===== config.mk =====
export PLATFORM = ihp-sg13g2
export DESIGN_NAME = adc_spi_responder
export DESIGN_NICKNAME = d
export VERILOG_FILES = /design/src/rtl/adc_emu_pkg.sv /design/src/rtl/spi_edge_sync.sv /design/src/rtl/adc_spi_responder.sv
export SDC_FILE = /design/constraint.sdc
export NUM_CORES = 1
export LEC_CHECK = 0
export BUFFER_PORTS_ARGS = -buffer_cell sg13g2_buf_2
export CORE_MARGIN = 30
export CORE_UTILIZATION = 24
export CTS_CLUSTER_DIAMETER = 100
export DETAILED_ROUTE_END_ITERATION = 7
export PLACE_DENSITY = 0.44
export SYNTH_ARGS = -nofsm -noshare
export SYNTH_HDL_FRONTEND = slang
export SYNTH_SLANG_ARGS = --single-unit

===== constraint.sdc =====
create_clock -name sysclk -period 2.3 [get_ports sysclk]
set_input_delay 0.23 -clock sysclk [delete_from_list [all_inputs] [get_ports sysclk]]
set_output_delay 0.23 -clock sysclk [all_outputs]
set_load 0.01 [all_outputs]

===== src/rtl/adc_emu_pkg.sv =====
// Shared types and constants for the emulated SPI ADC responder.
package adc_emu_pkg;

  localparam int DATA_BITS_DEFAULT   = 10;
  localparam int SYNC_STAGES_DEFAULT = 2;

  typedef enum logic [3:0] {
    ST_IDLE,
    ST_WAIT_START,
    ST_GET_SGL,
    ST_GET_ODD,
    ST_GET_MSBF,
    ST_NULL_BIT,
    ST_DATA,
    ST_LSB_TAIL,
    ST_ZERO_FILL
  } state_e;

  // States in which a CS rise means the conversion result never fully left.
  function automatic logic frame_abortable(input state_e s);
    return s inside {ST_GET_SGL, ST_GET_ODD, ST_GET_MSBF, ST_NULL_BIT, ST_DATA};
  endfunction

endpackage


===== src/rtl/spi_edge_sync.sv =====
// Synchroniser chain plus registered rise/fall pulses for one asynchronous input.
module spi_edge_sync #(
  parameter int   STAGES   = 2,
  parameter logic IDLE_VAL = 1'b1
) (
  input  logic clk_i,
  input  logic rst_ni,
  input  logic d_i,
  output logic rise_o,
  output logic fall_o
);

  logic [STAGES-1:0] sync_q;
  logic              prev_q;
  logic              rise_q;
  logic              fall_q;

  always_ff @(posedge clk_i or negedge rst_ni) begin
    if (!rst_ni) begin
      sync_q <= {STAGES{IDLE_VAL}};
      prev_q <= IDLE_VAL;
      rise_q <= 1'b0;
      fall_q <= 1'b0;
    end else begin
      sync_q <= {sync_q[STAGES-2:0], d_i};
      prev_q <= sync_q[STAGES-1];
      rise_q <= sync_q[STAGES-1] & ~prev_q;
      fall_q <= ~sync_q[STAGES-1] & prev_q;
    end
  end

  assign rise_o = rise_q;
  assign fall_o = fall_q;

endmodule


===== src/rtl/adc_spi_responder.sv =====
// Device side of a 3-wire-config SPI ADC: decodes the start/SGL/ODD/MSBF header
// and streams back a latched single-ended or saturated differential result.
module adc_spi_responder
  import adc_emu_pkg::*;
#(
  parameter int SYNC_STAGES = SYNC_STAGES_DEFAULT,
  parameter int DATA_BITS   = DATA_BITS_DEFAULT
) (
  input  logic                 sysclk,
  input  logic                 rst_n,
  input  logic                 adc_cs,
  input  logic                 adc_sck,
  input  logic                 sdata_to_adc,
  input  logic [DATA_BITS-1:0] sample_ch0,
  input  logic [DATA_BITS-1:0] sample_ch1,
  output logic                 sdata_from_adc,
  output logic                 sdo_oe,
  output logic                 conv_done,
  output logic                 frame_error,
  output logic                 last_channel,
  output state_e               dbg_state_o
);

  localparam int CW = $clog2(DATA_BITS);

  logic                   sck_rise;
  logic                   sck_fall;
  logic [SYNC_STAGES-1:0] cs_sync_q;
  logic [SYNC_STAGES-1:0] sdi_sync_q;
  logic [SYNC_STAGES-1:0] init_q;
  logic                   armed_q;
  logic                   cs;
  logic                   sdi;

  state_e                 state_q;
  logic [CW-1:0]          cnt_q;
  logic [DATA_BITS-1:0]   res_q;
  logic [DATA_BITS-1:0]   res_d;
  logic                   sgl_q;
  logic                   odd_q;
  logic                   msbf_q;
  logic                   sdo_q;
  logic                   oe_q;
  logic                   conv_done_q;
  logic                   frame_error_q;
  logic                   last_channel_q;

  spi_edge_sync #(
    .STAGES   (SYNC_STAGES),
    .IDLE_VAL (1'b1)
  ) u_sck_sync (
    .clk_i  (sysclk),
    .rst_ni (rst_n),
    .d_i    (adc_sck),
    .rise_o (sck_rise),
    .fall_o (sck_fall)
  );

  // init_q marks when the CS chain holds real samples instead of reset values, so
  // a reset released mid-frame cannot mistake the chain draining for a CS fall.
  always_ff @(posedge sysclk or negedge rst_n) begin
    if (!rst_n) begin
      cs_sync_q  <= {SYNC_STAGES{1'b1}};
      sdi_sync_q <= '0;
      init_q     <= '0;
      armed_q    <= 1'b0;
    end else begin
      cs_sync_q  <= {cs_sync_q[SYNC_STAGES-2:0], adc_cs};
      sdi_sync_q <= {sdi_sync_q[SYNC_STAGES-2:0], sdata_to_adc};
      init_q     <= {init_q[SYNC_STAGES-2:0], 1'b1};
      armed_q    <= armed_q | (init_q[SYNC_STAGES-1] & cs_sync_q[SYNC_STAGES-1]);
    end
  end

  assign cs  = cs_sync_q[SYNC_STAGES-1];
  assign sdi = sdi_sync_q[SYNC_STAGES-1];

  always_comb begin
    res_d = '0;
    if (sgl_q) begin
      res_d = odd_q ? sample_ch1 : sample_ch0;
    end else if (!odd_q) begin
      res_d = (sample_ch0 > sample_ch1) ? sample_ch0 - sample_ch1 : '0;
    end else begin
      res_d = (sample_ch1 > sample_ch0) ? sample_ch1 - sample_ch0 : '0;
    end
  end

  always_ff @(posedge sysclk or negedge rst_n) begin
    if (!rst_n) begin
      state_q        <= ST_IDLE;
      cnt_q          <= '0;
      res_q          <= '0;
      sgl_q          <= 1'b0;
      odd_q          <= 1'b0;
      msbf_q         <= 1'b0;
      sdo_q          <= 1'b0;
      oe_q           <= 1'b0;
      conv_done_q    <= 1'b0;
      frame_error_q  <= 1'b0;
      last_channel_q <= 1'b0;
    end else begin
      conv_done_q   <= 1'b0;
      frame_error_q <= 1'b0;
      if (state_q != ST_IDLE && cs) begin
        state_q       <= ST_IDLE;
        sdo_q         <= 1'b0;
        oe_q          <= 1'b0;
        frame_error_q <= frame_abortable(state_q);
      end else begin
        case (state_q)
          ST_IDLE: begin
            if (armed_q && !cs) state_q <= ST_WAIT_START;
          end
          ST_WAIT_START: begin
            if (sck_rise && sdi) state_q <= ST_GET_SGL;
          end
          ST_GET_SGL: begin
            if (sck_rise) begin
              sgl_q   <= sdi;
              state_q <= ST_GET_ODD;
            end
          end
          ST_GET_ODD: begin
            if (sck_rise) begin
              odd_q   <= sdi;
              state_q <= ST_GET_MSBF;
            end
          end
          ST_GET_MSBF: begin
            if (sck_rise) begin
              msbf_q         <= sdi;
              res_q          <= res_d;
              last_channel_q <= odd_q;
              state_q        <= ST_NULL_BIT;
            end
          end
          ST_NULL_BIT: begin
            if (sck_fall) begin
              sdo_q   <= 1'b0;
              oe_q    <= 1'b1;
              cnt_q   <= CW'(DATA_BITS - 1);
              state_q <= ST_DATA;
            end
          end
          ST_DATA: begin
            if (sck_fall) begin
              sdo_q <= res_q[cnt_q];
              if (cnt_q == '0) begin
                conv_done_q <= 1'b1;
                cnt_q       <= CW'(1);
                state_q     <= msbf_q ? ST_ZERO_FILL : ST_LSB_TAIL;
              end else begin
                cnt_q <= cnt_q - CW'(1);
              end
            end
          end
          ST_LSB_TAIL: begin
            if (sck_fall) begin
              sdo_q <= res_q[cnt_q];
              if (cnt_q == CW'(DATA_BITS - 1)) state_q <= ST_ZERO_FILL;
              else cnt_q <= cnt_q + CW'(1);
            end
          end
          ST_ZERO_FILL: begin
            if (sck_fall) sdo_q <= 1'b0;
          end
          default: state_q <= ST_IDLE;
        endcase
      end
    end
  end

  assign sdata_from_adc = sdo_q;
  assign sdo_oe         = oe_q;
  assign conv_done      = conv_done_q;
  assign frame_error    = frame_error_q;
  assign last_channel   = last_channel_q;
  assign dbg_state_o    = state_q;

endmodule


# Word level (Yosys, flattened, before mapping)
# Cells that the tools add are included.
# op_classes
add_sub_neg,4
order_cmp,3
n_eq_ne,26
n_mux,38
bitwise,7
reduce_logical,21
# op_table
op,n
4-bit 2-to-1 mux,17
10-bit 2-to-1 mux,5
4-bit case mux with 9 select lines,1
3-bit by 2-bit inequality test with 1-bit output (second input constant),7
10-bit > comparator,2
10-bit subtractor,2
4-bit by 3-bit == test with 1-bit output (second input constant),4
1-bit 2-to-1 mux,12
4-bit case mux with 3 select lines,1
3-bit AND reduction,4
11-bit AND reduction,1
3-bit inequality test (second input constant),3
4-bit by 2-bit == test with 1-bit output (second input constant),2
4-bit == test (second input constant),2
4-bit logical NOT,2
2-bit by 1-bit inequality test with 1-bit output (second input constant),3
3-bit by 1-bit inequality test with 1-bit output (second input constant),2
6-bit AND reduction,1
3-bit nonzero test,2
4-bit by 5-bit less-than comparator with 1-bit output (second input constant),1
5-bit nonzero test,1
4-bit by 1-bit adder with 4-bit output (second input constant),1
1-bit binary-select mux with 4-bit select,1
4-bit by 1-bit == test with 1-bit output (second input constant),1
12 further kinds,21
# word_totals
ff_bits,38
in_bits,25
output_inout_bits,9
wordCells,118

# Depth between registers and ports, before layout
# Gate-level depths: netlist (run 1).
# logic_depth
word_depth,5
mapped_depth,11
depth_no_buf,8

# By module
# Synthesis (run 1) repeated with hierarchy kept, for this count alone.
# hier_totals
hier_cells,391
hier_area_um2,5308.5
# by_module_without_submodules
module,instances,cells_per_inst,area_each_um2,seq_area_each_um2
adc_spi_responder,1,383,5040.0,1616.6
spi_edge_sync,1,8,268.5,244.9

# Worst setup path after synthesis (run 1)
# Ideal clock, no wire load.
# synth_path
kind,input -> register
startpoint,in sample_ch0[0]
endpoint,reg res_q[2]
setup_time_ns,0.122
arrival_ns,1.536
t_required_ns,2.178
slack_ns,0.642
stages,10
path_buffers,2
path_cell_list,nand2b_1 -> buf_4 -> a221oi_1 -> or4_1 -> nand4_1 -> and3_2 -> buf_4 -> a221oi_1 -> a221oi_1 -> mux2_1
# synth_between
elab_chain_len,4
elab_cells_between_ends,8
cone_classes,add/sub (2); order compare (2); mux (4)
# synth_rtl
element,line,text
from (decl),adc_spi_responder.sv:14,"input logic [DATA_BITS-1:0] sample_ch0,"
10-bit subtractor (tied with other cells),adc_spi_responder.sv:83,res_d = (sample_ch0 > sample_ch1) ? sample_ch0 - sample_ch1 : '0;
"10-bit 2-to-1 mux, on equally long branches","adc_spi_responder.sv:83, adc_spi_responder.sv:85",
10-bit 2-to-1 mux *,adc_spi_responder.sv:82,end else if (!odd_q) begin
10-bit 2-to-1 mux *,adc_spi_responder.sv:80,if (sgl_q) begin
to (signal assigned),adc_spi_responder.sv:133,res_q <= res_d;
to (decl),adc_spi_responder.sv:37,logic [DATA_BITS-1:0] res_q;
# Every way passes the cells marked *; elsewhere a longest branch is shown, timed or not.
# A chain may end at the register's enable or synchronous reset.

# Worst setup path after layout (run 1)
# layout_path
startpoint,in sample_ch0[0]
endpoint,reg res_q[1]
# Same word-level chain as after synthesis.

==> impl_metrics.env, run 1 <==
export IMPL_worstSetupEndpointType="flop"
export IMPL_num_antenna_cells=0
export IMPL_fp_dieH_microns=212
export IMPL_syn_nets=434
export IMPL_fin_ws_ns=0.429
export IMPL_cts_buffers=9
export IMPL_fin_crit_ns=1.87
export IMPL_grt_overflow_total=0
export IMPL_syn2layout_area_growth_pct=8.23
export IMPL_dr_pass1_iters=4
export IMPL_syn_inst=409
export IMPL_outcome="finished clean"
export IMPL_cts_hold_buf=0
export IMPL_slew_violations=0
export IMPL_slowest_delay_ns=0.27
export IMPL_clk_latency_ns=0.17
export IMPL_antenna_left=0
export IMPL_final_common_cell="o21ai_1"
export IMPL_final_cells=448
export IMPL_path_common_cell="a221oi_1"
export IMPL_leakage_nw=1070
export IMPL_coreArea_sq_um=22900
export IMPL_first_iter_violations=215
export IMPL_cp_arrival_ns=1.92
export IMPL_place_ws_ns=0.301
export IMPL_dieArea_sq_um=44900
export IMPL_yosys_top_cells_area="dfrbpq_1, o21ai_1, mux2_1, a221oi_1, a21oi_1"
export IMPL_wl_per_cell_microns=27.9
export IMPL_portBuffers=33
export IMPL_layout_drive_gt1_share_pct=9.82
export IMPL_fmax_mhz=534
export IMPL_tightest_slew_ns=0.425
export IMPL_drc_errors=0
export IMPL_clk_pin_slew_worst_paths_ns=0.03
export IMPL_gp_congestion=0.492
export IMPL_synthesis_area_sq_um=5530
export IMPL_rows=40
export IMPL_h_tree_depth=3
export IMPL_root_buffer="buf_8"
export IMPL_fin_tns_setup_ns=0
export IMPL_crit_chain="buf_2, nand2b_1, a221oi_1, or4_1, nand4_1, a21oi_2, buf_1, a22oi_1, a221oi_1, mux2_1"
export IMPL_cp_max_fo=8
export IMPL_taps=0
export IMPL_start_kind="input port"
export IMPL_min_path_type="in2reg"
export IMPL_slowest_stage="nand4_1"
export IMPL_synth_top_cell_area_share_pct=33.7
export IMPL_finalSetupViolations=0
export IMPL_cts_resized=0
export IMPL_yosys_cell_types_count=32
export IMPL_dpl_hpwl_microns=9970
export IMPL_antenna_found_initial=0
export IMPL_maxCapViolations=0
export IMPL_p_per_area_nw_per_um2=377
export IMPL_path_class="in2reg"
export IMPL_vias=2965
export IMPL_fillers=1637
export IMPL_max_clock_path_buffers=2
export IMPL_multiInputGateArea_sq_um=3220
export IMPL_dpl_cell_count=437
export IMPL_ios=34
export IMPL_critical_path_buf_inv_count=2
export IMPL_nNetsFinal=473
export IMPL_period_share_pct=81.4
export IMPL_cts_tree="done"
export IMPL_rsz0062_at_grt="false"
export IMPL_die_x_microns=212
export IMPL_drt_vias_per_instance=6.62
export IMPL_initial_utilization_pct=24.2
export IMPL_numClockSinks=38
export IMPL_layout_common_cells="o21ai_1, dfrbpq_1, nand2_1"
export IMPL_p_total_mw=2.26
export IMPL_seq_area_frac_synth_pct=33.7
export IMPL_fin_skew_ns=0.00390
export IMPL_ir_drop_mv=2.63
export IMPL_syn_area_per_cell_sq_um=13.5
export IMPL_yosysWarnings=1
export IMPL_grt_pass1_vias=2989
export IMPL_max_slew_margin_rel_pct=83.0
export IMPL_cts_setup_buffers=0
export IMPL_drv_fanout=0
export IMPL_ff2ff_setup_slack_ns=0.73
export IMPL_wl_microns=12500
export IMPL_finalHoldViolCount=0
export IMPL_grt_pass1_wl_microns=19500
export IMPL_seq_area_sq_um=1860
export IMPL_ys_seq_elements=38
export IMPL_grt_total_usage_pct=3.75
export IMPL_critPathTopFamily="compound AO/OA/AOI/OAI gates"
export IMPL_grt_max_degree=9
export IMPL_worstPathRequired_ns=2.35
export IMPL_synth_area_leader_cell="dfrbpq_1"
## kinds of logic (layout without fill, tap and decap cells)
kind of cell              after synthesis  count (layout)  synth area share (%)
and+or+nand+nor                       166             166                  27.0
AOI/OAI and AO/OA                     109             109                  21.0
buffers and inverters                  64             103                  8.07
DFF                                    38              38                  33.7
muxes                                  20              20                  7.28
xor gates and xnor gates               11              11                  2.89
other                                   1               1                 0.131
## flip-flops by register name, summed over array words and instances, names as in the netlist
name,flops
u_sck_sync.prev_q,1
u_sck_sync.sync_q,2
sdi_sync_q,2
frame_error,1
odd_q,1
msbf_q,1
res_q,10
sgl_q,1
init_q,2
conv_done,1
sdo_oe,1
dbg_state_o,4
cnt_q,4
sdata_from_adc,1
u_sck_sync.fall_o,1
u_sck_sync.rise_o,1
last_channel,1
armed_q,1
cs_sync_q,2
## worst paths after layout
path / start / depth (start not counted) / to
worst max-delay path: sample_ch0[0] / 10 / res_q[1]
worst min-delay path: sdata_to_adc / 1 / sdi_sync_q[0]
worst max register to register: dbg_state_o[3] / 7 / cnt_q[3]
worst min register to register: u_sck_sync.sync_q[0] / 0 / u_sck_sync.sync_q[1]
max in group asynchronous: rst_n / 3 / last_channel
min in group asynchronous: rst_n / 1 / frame_error
## through the flow
stage / utilization [%] / hold slack [ns] / instance area, sq um
5_1_grt: 26.2 / 0.125 / 5990
3_5_place_dp: 25.2 / 0.184 / 5760
6_report: 26.2 / 0.148 / 5990
4_1_cts: 26.2 / 0.137 / 5990
2_1_floorplan: - / 0.184 / 5530
3_3_place_gp: 25.2 / 0.184 / 5760
## power breakdown
part	switching, mW	internal (mW)
registers	0.0627	1.03
clock network	0.175	0.289
logic	0.400	0.302
## synth_stat cells
cell      count
buf_4         2
a22oi_1       8
nand2b_1     14
a21oi_1      28
nor3_1       19
nand3_1       9
nand4_1       4
a221oi_1     20
a21oi_2       1
o21ai_1      40
nor4_1       12
a21o_1       12
or4_1         3
and2_1        8
and3_2        1
or3_1         1
mux4_1        2
dfrbpq_1     38
nand3b_1      3
buf_1        34
inv_1        27
xor2_1        3
nor2_1       27
and3_1        8
nand2_1      34
xnor2_1       8
or2_1         5
tiehi         1
mux2_1       18
buf_8         1
nor2b_1      17
and4_1        1
## final cells by class
cell class	count	share of cell area, %
Clock buffer	9	3.55
Clock inverter	2	0.182
Inverter	27	2.45
Multi-Input combinational cell	306	53.7
Sequential cell	38	31.1
Tie cell	1	0.121
Timing Repair Buffer	65	8.88
## routing by layer
metal | wire (microns) | GRT usage (%) | vias up
Metal1 | - | - | 1553
Metal5 | 0 | 0 | -
Metal3 | 5740 | 6.22 | 56
Metal4 | 309 | 0 | 0
Metal2 | 6430 | 9.09 | 1356
Note: power is estimated with default switching activity, not from simulation.
==> run 2, diff against run 1 <==
clock period = 1.81 ns   (was 2.3 ns; I/O delays follow)
==> impl_metrics.env, run 2 (synthesized netlist as in run 1, its figures left out) <==
export IMPL_tightest_slew_ns=0.413
export IMPL_fmax_mhz=644
export IMPL_rows=40
export IMPL_die_x_microns=212
export IMPL_finalHoldViolCount=0
export IMPL_fillers=1617
export IMPL_num_antenna_cells=0
export IMPL_grt_pass1_vias=3052
export IMPL_start_kind="input port"
export IMPL_fp_dieH_microns=212
export IMPL_path_class="in2reg"
export IMPL_dieArea_sq_um=44900
export IMPL_cp_arrival_ns=1.61
export IMPL_p_total_mw=2.88
export IMPL_path_common_cell="a21o_1"
export IMPL_antenna_left=0
export IMPL_drc_errors=0
export IMPL_numClockSinks=38
export IMPL_clk_pin_slew_worst_paths_ns=0.03
export IMPL_cts_setup_buffers=0
export IMPL_nNetsFinal=481
export IMPL_clk_latency_ns=0.17
export IMPL_grt_pass1_wl_microns=19200
export IMPL_dpl_hpwl_microns=10000
export IMPL_cts_hold_buf=0
export IMPL_drt_vias_per_instance=6.48
export IMPL_slowest_delay_ns=0.20
export IMPL_fin_crit_ns=1.55
export IMPL_critical_path_buf_inv_count=2
export IMPL_design_area_sq_um=6060
export IMPL_portBuffers=33
export IMPL_antenna_found_initial=0
export IMPL_cts_tree="done"
export IMPL_root_buffer="buf_8"
export IMPL_grt_total_usage_pct=3.66
export IMPL_rsz0062_at_grt="false"
export IMPL_h_tree_depth=3
export IMPL_leakage_nw=1070
export IMPL_min_path_type="in2reg"
export IMPL_ir_drop_mv=4.17
export IMPL_coreArea_sq_um=22900
export IMPL_cts_resized=0
export IMPL_largest_reg_flops=10
export IMPL_slowest_stage="and3_2"
export IMPL_final_common_cell="o21ai_1"
export IMPL_taps=0
export IMPL_first_iter_violations=183
export IMPL_worstPathRequired_ns=1.87
export IMPL_finalSetupViolations=0
export IMPL_max_slew_margin_rel_pct=83.5
export IMPL_p_per_area_nw_per_um2=475
export IMPL_max_clock_path_buffers=2
export IMPL_grt_overflow_total=0
export IMPL_cp_max_fo=8
export IMPL_initial_utilization_pct=24.2
export IMPL_gp_congestion=0.491
export IMPL_fin_skew_ns=0.00366
export IMPL_wl_microns=12300
export IMPL_maxCapViolations=0
export IMPL_cts_buffers=9
export IMPL_layout_common_cells="o21ai_1, dfrbpq_1, buf_1"
export IMPL_vias=2957
export IMPL_period_share_pct=85.7
export IMPL_layout_drive_gt1_share_pct=10.1
export IMPL_critPathTopFamily="simple AND/OR/NAND/NOR gates"
export IMPL_grt_max_degree=9
export IMPL_drv_fanout=0
export IMPL_wl_per_cell_microns=27.0
export IMPL_syn2layout_area_growth_pct=9.61
export IMPL_crit_chain="buf_2, nand2b_1, a221oi_1, or4_1, nand4_1, and3_2, buf_1, a21o_1, mux2_1, a21o_1"
export IMPL_ios=34
export IMPL_outcome="finished clean"
export IMPL_fin_tns_setup_ns=0
export IMPL_worstSetupEndpointType="flop"
export IMPL_top_register="res_q"
export IMPL_slew_violations=0
export IMPL_place_area_sq_um=5840
export IMPL_dr_pass1_iters=4
## run 2: stage by stage
stage          worst slack (ns)  util, %  hold slack, ns  instances
5_1_grt                   0.154     26.5          0.0811        456
3_5_place_dp             0.0718     25.5           0.184        445
2_1_floorplan             0.201        -           0.184        409
6_report                  0.258     26.5          0.0971        456
3_3_place_gp             0.0984     25.5           0.184        445
4_1_cts                   0.255     26.5          0.0862        456
## run 2: where the power goes
| group | total, mW | internal, mW | switching (mW) |
|---|---|---|---|
| Clock | 0.591 | 0.368 | 0.223 |
| Sequential | 1.39 | 1.31 | 0.0803 |
| Combinational | 0.903 | 0.397 | 0.506 |
## run 2: layout make-up
cell class	count	area (sq um)	share of cell area, %
inverter	27	147	2.42
tie	1	7.26	0.120
timing repair buffer	73	608	10.0
multi-input combinational	306	3220	53.1
clock inverter	2	10.9	0.180
clock buffer	9	212	3.50
sequential	38	1860	30.7
## run 2: path summary, 6_finish.rpt
check | start | to | slack (ns) | cells after the start
setup reg to reg | dbg_state_o[2] | dbg_state_o[2] | 0.32 | 6
max in group asynchronous | rst_n | res_q[2] | 1.12 | 3
setup / recovery | sample_ch0[0] | res_q[8] | 0.26 | 10
min in group asynchronous | rst_n | dbg_state_o[0] | 0.23 | 1
hold reg to reg | init_q[0] | init_q[1] | 0.19 | 0
hold / removal | sdata_to_adc | sdi_sync_q[0] | 0.1 | 1
## run 2: metal layers
layer / track usage (%) / wire length, microns / share of wire, %
Metal5: 0 / 0 / 0
Metal4: 0 / 119 / 0.97
Metal3: 6.20 / 5690 / 46
Metal2: 8.70 / 6490 / 53
==> run 3, diff against run 2 <==
ABC_AREA = 1   (was default)
==> impl_metrics.env, run 3 <==
export IMPL_outcome="finished clean"
export IMPL_path_common_cell="nor2_1"
export IMPL_syn_inst=413
export IMPL_fin_crit_ns=1.48
export IMPL_clk_pin_slew_worst_paths_ns=0.03
export IMPL_cts_resized=0
export IMPL_wl_microns=10000
export IMPL_crit_start="dbg_state_o[0]"
export IMPL_synth_most_common_cell="nand2_1"
export IMPL_syn_nets=438
export IMPL_synthFlopType="dfrbpq_1"
export IMPL_critical_path_buf_inv_count=3
export IMPL_worstSetupEndpointType="flop"
export IMPL_cts_hold_buf=0
export IMPL_first_iter_violations=85
export IMPL_num_antenna_cells=0
export IMPL_p_per_area_nw_per_um2=539
export IMPL_period_share_pct=81.8
export IMPL_grt_max_degree=9
export IMPL_root_buffer="buf_8"
export IMPL_fillers=1440
export IMPL_seq_area_frac_synth_pct=37.6
export IMPL_finalSetupViolations=0
export IMPL_dr_wl_metal3_microns=4590
export IMPL_layout_drive_gt1_share_pct=13.3
export IMPL_rows=37
export IMPL_cts_buffers=9
export IMPL_cp_max_fo=8
export IMPL_drt_vias_per_instance=5.54
export IMPL_initial_utilization_pct=24.7
export IMPL_dr_pass1_iters=4
export IMPL_drc_errors=0
export IMPL_ios=34
export IMPL_fmax_mhz=675
export IMPL_cts_setup_buffers=0
export IMPL_max_clock_path_buffers=2
export IMPL_multiInputGateArea_sq_um=2710
export IMPL_slowest_stage="dfrbpq_1"
export IMPL_taps=0
export IMPL_syn_area_per_cell_sq_um=12.0
export IMPL_largest_reg_flops=10
export IMPL_dieArea_sq_um=41400
export IMPL_finalHoldViolCount=0
export IMPL_syn2layout_area_growth_pct=11.9
export IMPL_start_kind="flop"
export IMPL_path_class="reg2reg"
export IMPL_synth_area_leader_cell="dfrbpq_1"
export IMPL_crit_chain="nor2_1, inv_1, nor2_1, nor2_1, inv_1, buf_1, nand3_1, a21oi_2, nand2b_1, a21oi_1, o21ai_1"
export IMPL_final_common_cell="nand2_1"
export IMPL_top_register="res_q"
export IMPL_seq_area_sq_um=1860
export IMPL_min_from="sdata_to_adc"
export IMPL_ys_seq_elements=38
export IMPL_nNetsFinal=491
export IMPL_clk_latency_ns=0.17
export IMPL_cts_tree="done"
export IMPL_cp_arrival_ns=1.53
export IMPL_yosys_cell_types_count=24
export IMPL_max_slew_margin_rel_pct=90.8
export IMPL_design_area_sq_um=5540
export IMPL_yosysWarnings=1
export IMPL_critPathTopFamily="simple AND/OR/NAND/NOR gates"
export IMPL_fp_dieH_microns=204
export IMPL_tightest_slew_ns=0.230
export IMPL_grt_overflow_total=0
export IMPL_wl_per_cell_microns=21.6
export IMPL_synthesis_area_sq_um=4950
export IMPL_slew_violations=0
export IMPL_grt_pass1_wl_microns=16500
export IMPL_leakage_nw=913
export IMPL_reg2reg_from="dbg_state_o[0]"
export IMPL_yosys_top_cells_area="dfrbpq_1, nand2_1, nor2_1, a21oi_1, inv_1"
export IMPL_vias=2582
export IMPL_dpl_hpwl_microns=8390
export IMPL_h_tree_depth=3
export IMPL_metal2_length_microns=5360
export IMPL_place_area_sq_um=5310
export IMPL_layout_common_cells="nand2_1, inv_1, nor2_1"
export IMPL_grt_total_usage_pct=3.40
export IMPL_portBuffers=33
export IMPL_gp_congestion=0.486
export IMPL_coreArea_sq_um=20000
export IMPL_fin_tns_setup_ns=0
export IMPL_min_path_type="in2reg"
export IMPL_maxCapViolations=0
export IMPL_synth_top_cell_area_share_pct=37.6
export IMPL_die_x_microns=204
export IMPL_worstPathRequired_ns=1.86
export IMPL_fin_skew_ns=0.00365
export IMPL_antenna_left=0
export IMPL_rsz0062_at_grt="false"
export IMPL_numClockSinks=38
export IMPL_antenna_found_initial=0
export IMPL_ir_drop_mv=4.20
export IMPL_route_metal4_wl_microns=97
export IMPL_slowest_delay_ns=0.24
export IMPL_grt_pass1_vias=2731
export IMPL_synth_top_cells_by_count="nand2_1, inv_1, nor2_1"
export IMPL_drv_fanout=0
run 3: worst reg2reg max path, stage by stage, from the launching register on:
cell and delay, ns:
dfrbpq_1 0.24, nor2_1 0.14, inv_1 0.09, nor2_1 0.09, nor2_1 0.10, inv_1 0.06, buf_1 0.14, nand3_1 0.11
a21oi_2 0.17, nand2b_1 0.09, a21oi_1 0.08, o21ai_1 0.06
run 3: path summary, 6_finish.rpt:
kind,to,slack [ns],depth (start not counted)
min in group asynchronous,dbg_state_o[0],0.23,1
max reg2reg,cnt_q[2],0.33,11
min,sdi_sync_q[0],0.1,1
max in group asynchronous,u_sck_sync.prev_q,1.07,3
max,cnt_q[2],0.33,11
min reg2reg,init_q[1],0.19,0
run 3: power by group:
group,switching [mW],total [mW],internal (mW)
sequential,0.109,1.52,1.41
clock,0.222,0.591,0.368
combinational,0.560,0.878,0.318
total,0.891,2.98,2.09
run 3: per-layer routing:
metal | track usage (%) | vias to the layer above | part of all wire [%]
Metal1 | - | 1450 | -
Metal4 | 0 | 0 | 0.97
Metal3 | 5.66 | 27 | 46
Metal2 | 8.18 | 1105 | 53
Metal5 | 0 | - | 0
run 3: layout make-up:
type,instances,area share (%)
clock buffer,9,3.83
clock inverter,2,0.197
inverter,58,5.77
multi-input combinational,309,48.9
sequential,38,33.6
tie,1,0.131
timing repair buffer,49,7.54
run 3: stage by stage:
| stage | power (mW) | hold WS (ns) | std cells | util [%] | setup WS [ns] |
|---|---|---|---|---|---|
| 6_report | 2.98 | 0.0989 | 466 | 27.7 | 0.329 |
| 5_1_grt | 3.20 | 0.0816 | 466 | 27.7 | 0.169 |
| 4_1_cts | 3.03 | 0.0847 | 466 | 27.7 | 0.316 |
| 3_5_place_dp | 2.42 | 0.184 | 455 | 26.6 | 0.206 |
| 3_3_place_gp | 2.43 | 0.184 | 455 | 26.6 | 0.259 |
| 2_1_floorplan | 2.12 | 0.184 | 413 | - | 0.552 |
run 3: kinds of logic after synthesis:
group,Yosys count,share of synthesized area (%)
xor gates and xnor gates,18,5.28
AOI/OAI and AO/OA,85,16.5
other,1,0.147
buffers and inverters,65,7.48
and+or+nand+nor,206,32.9
DFF,38,37.6
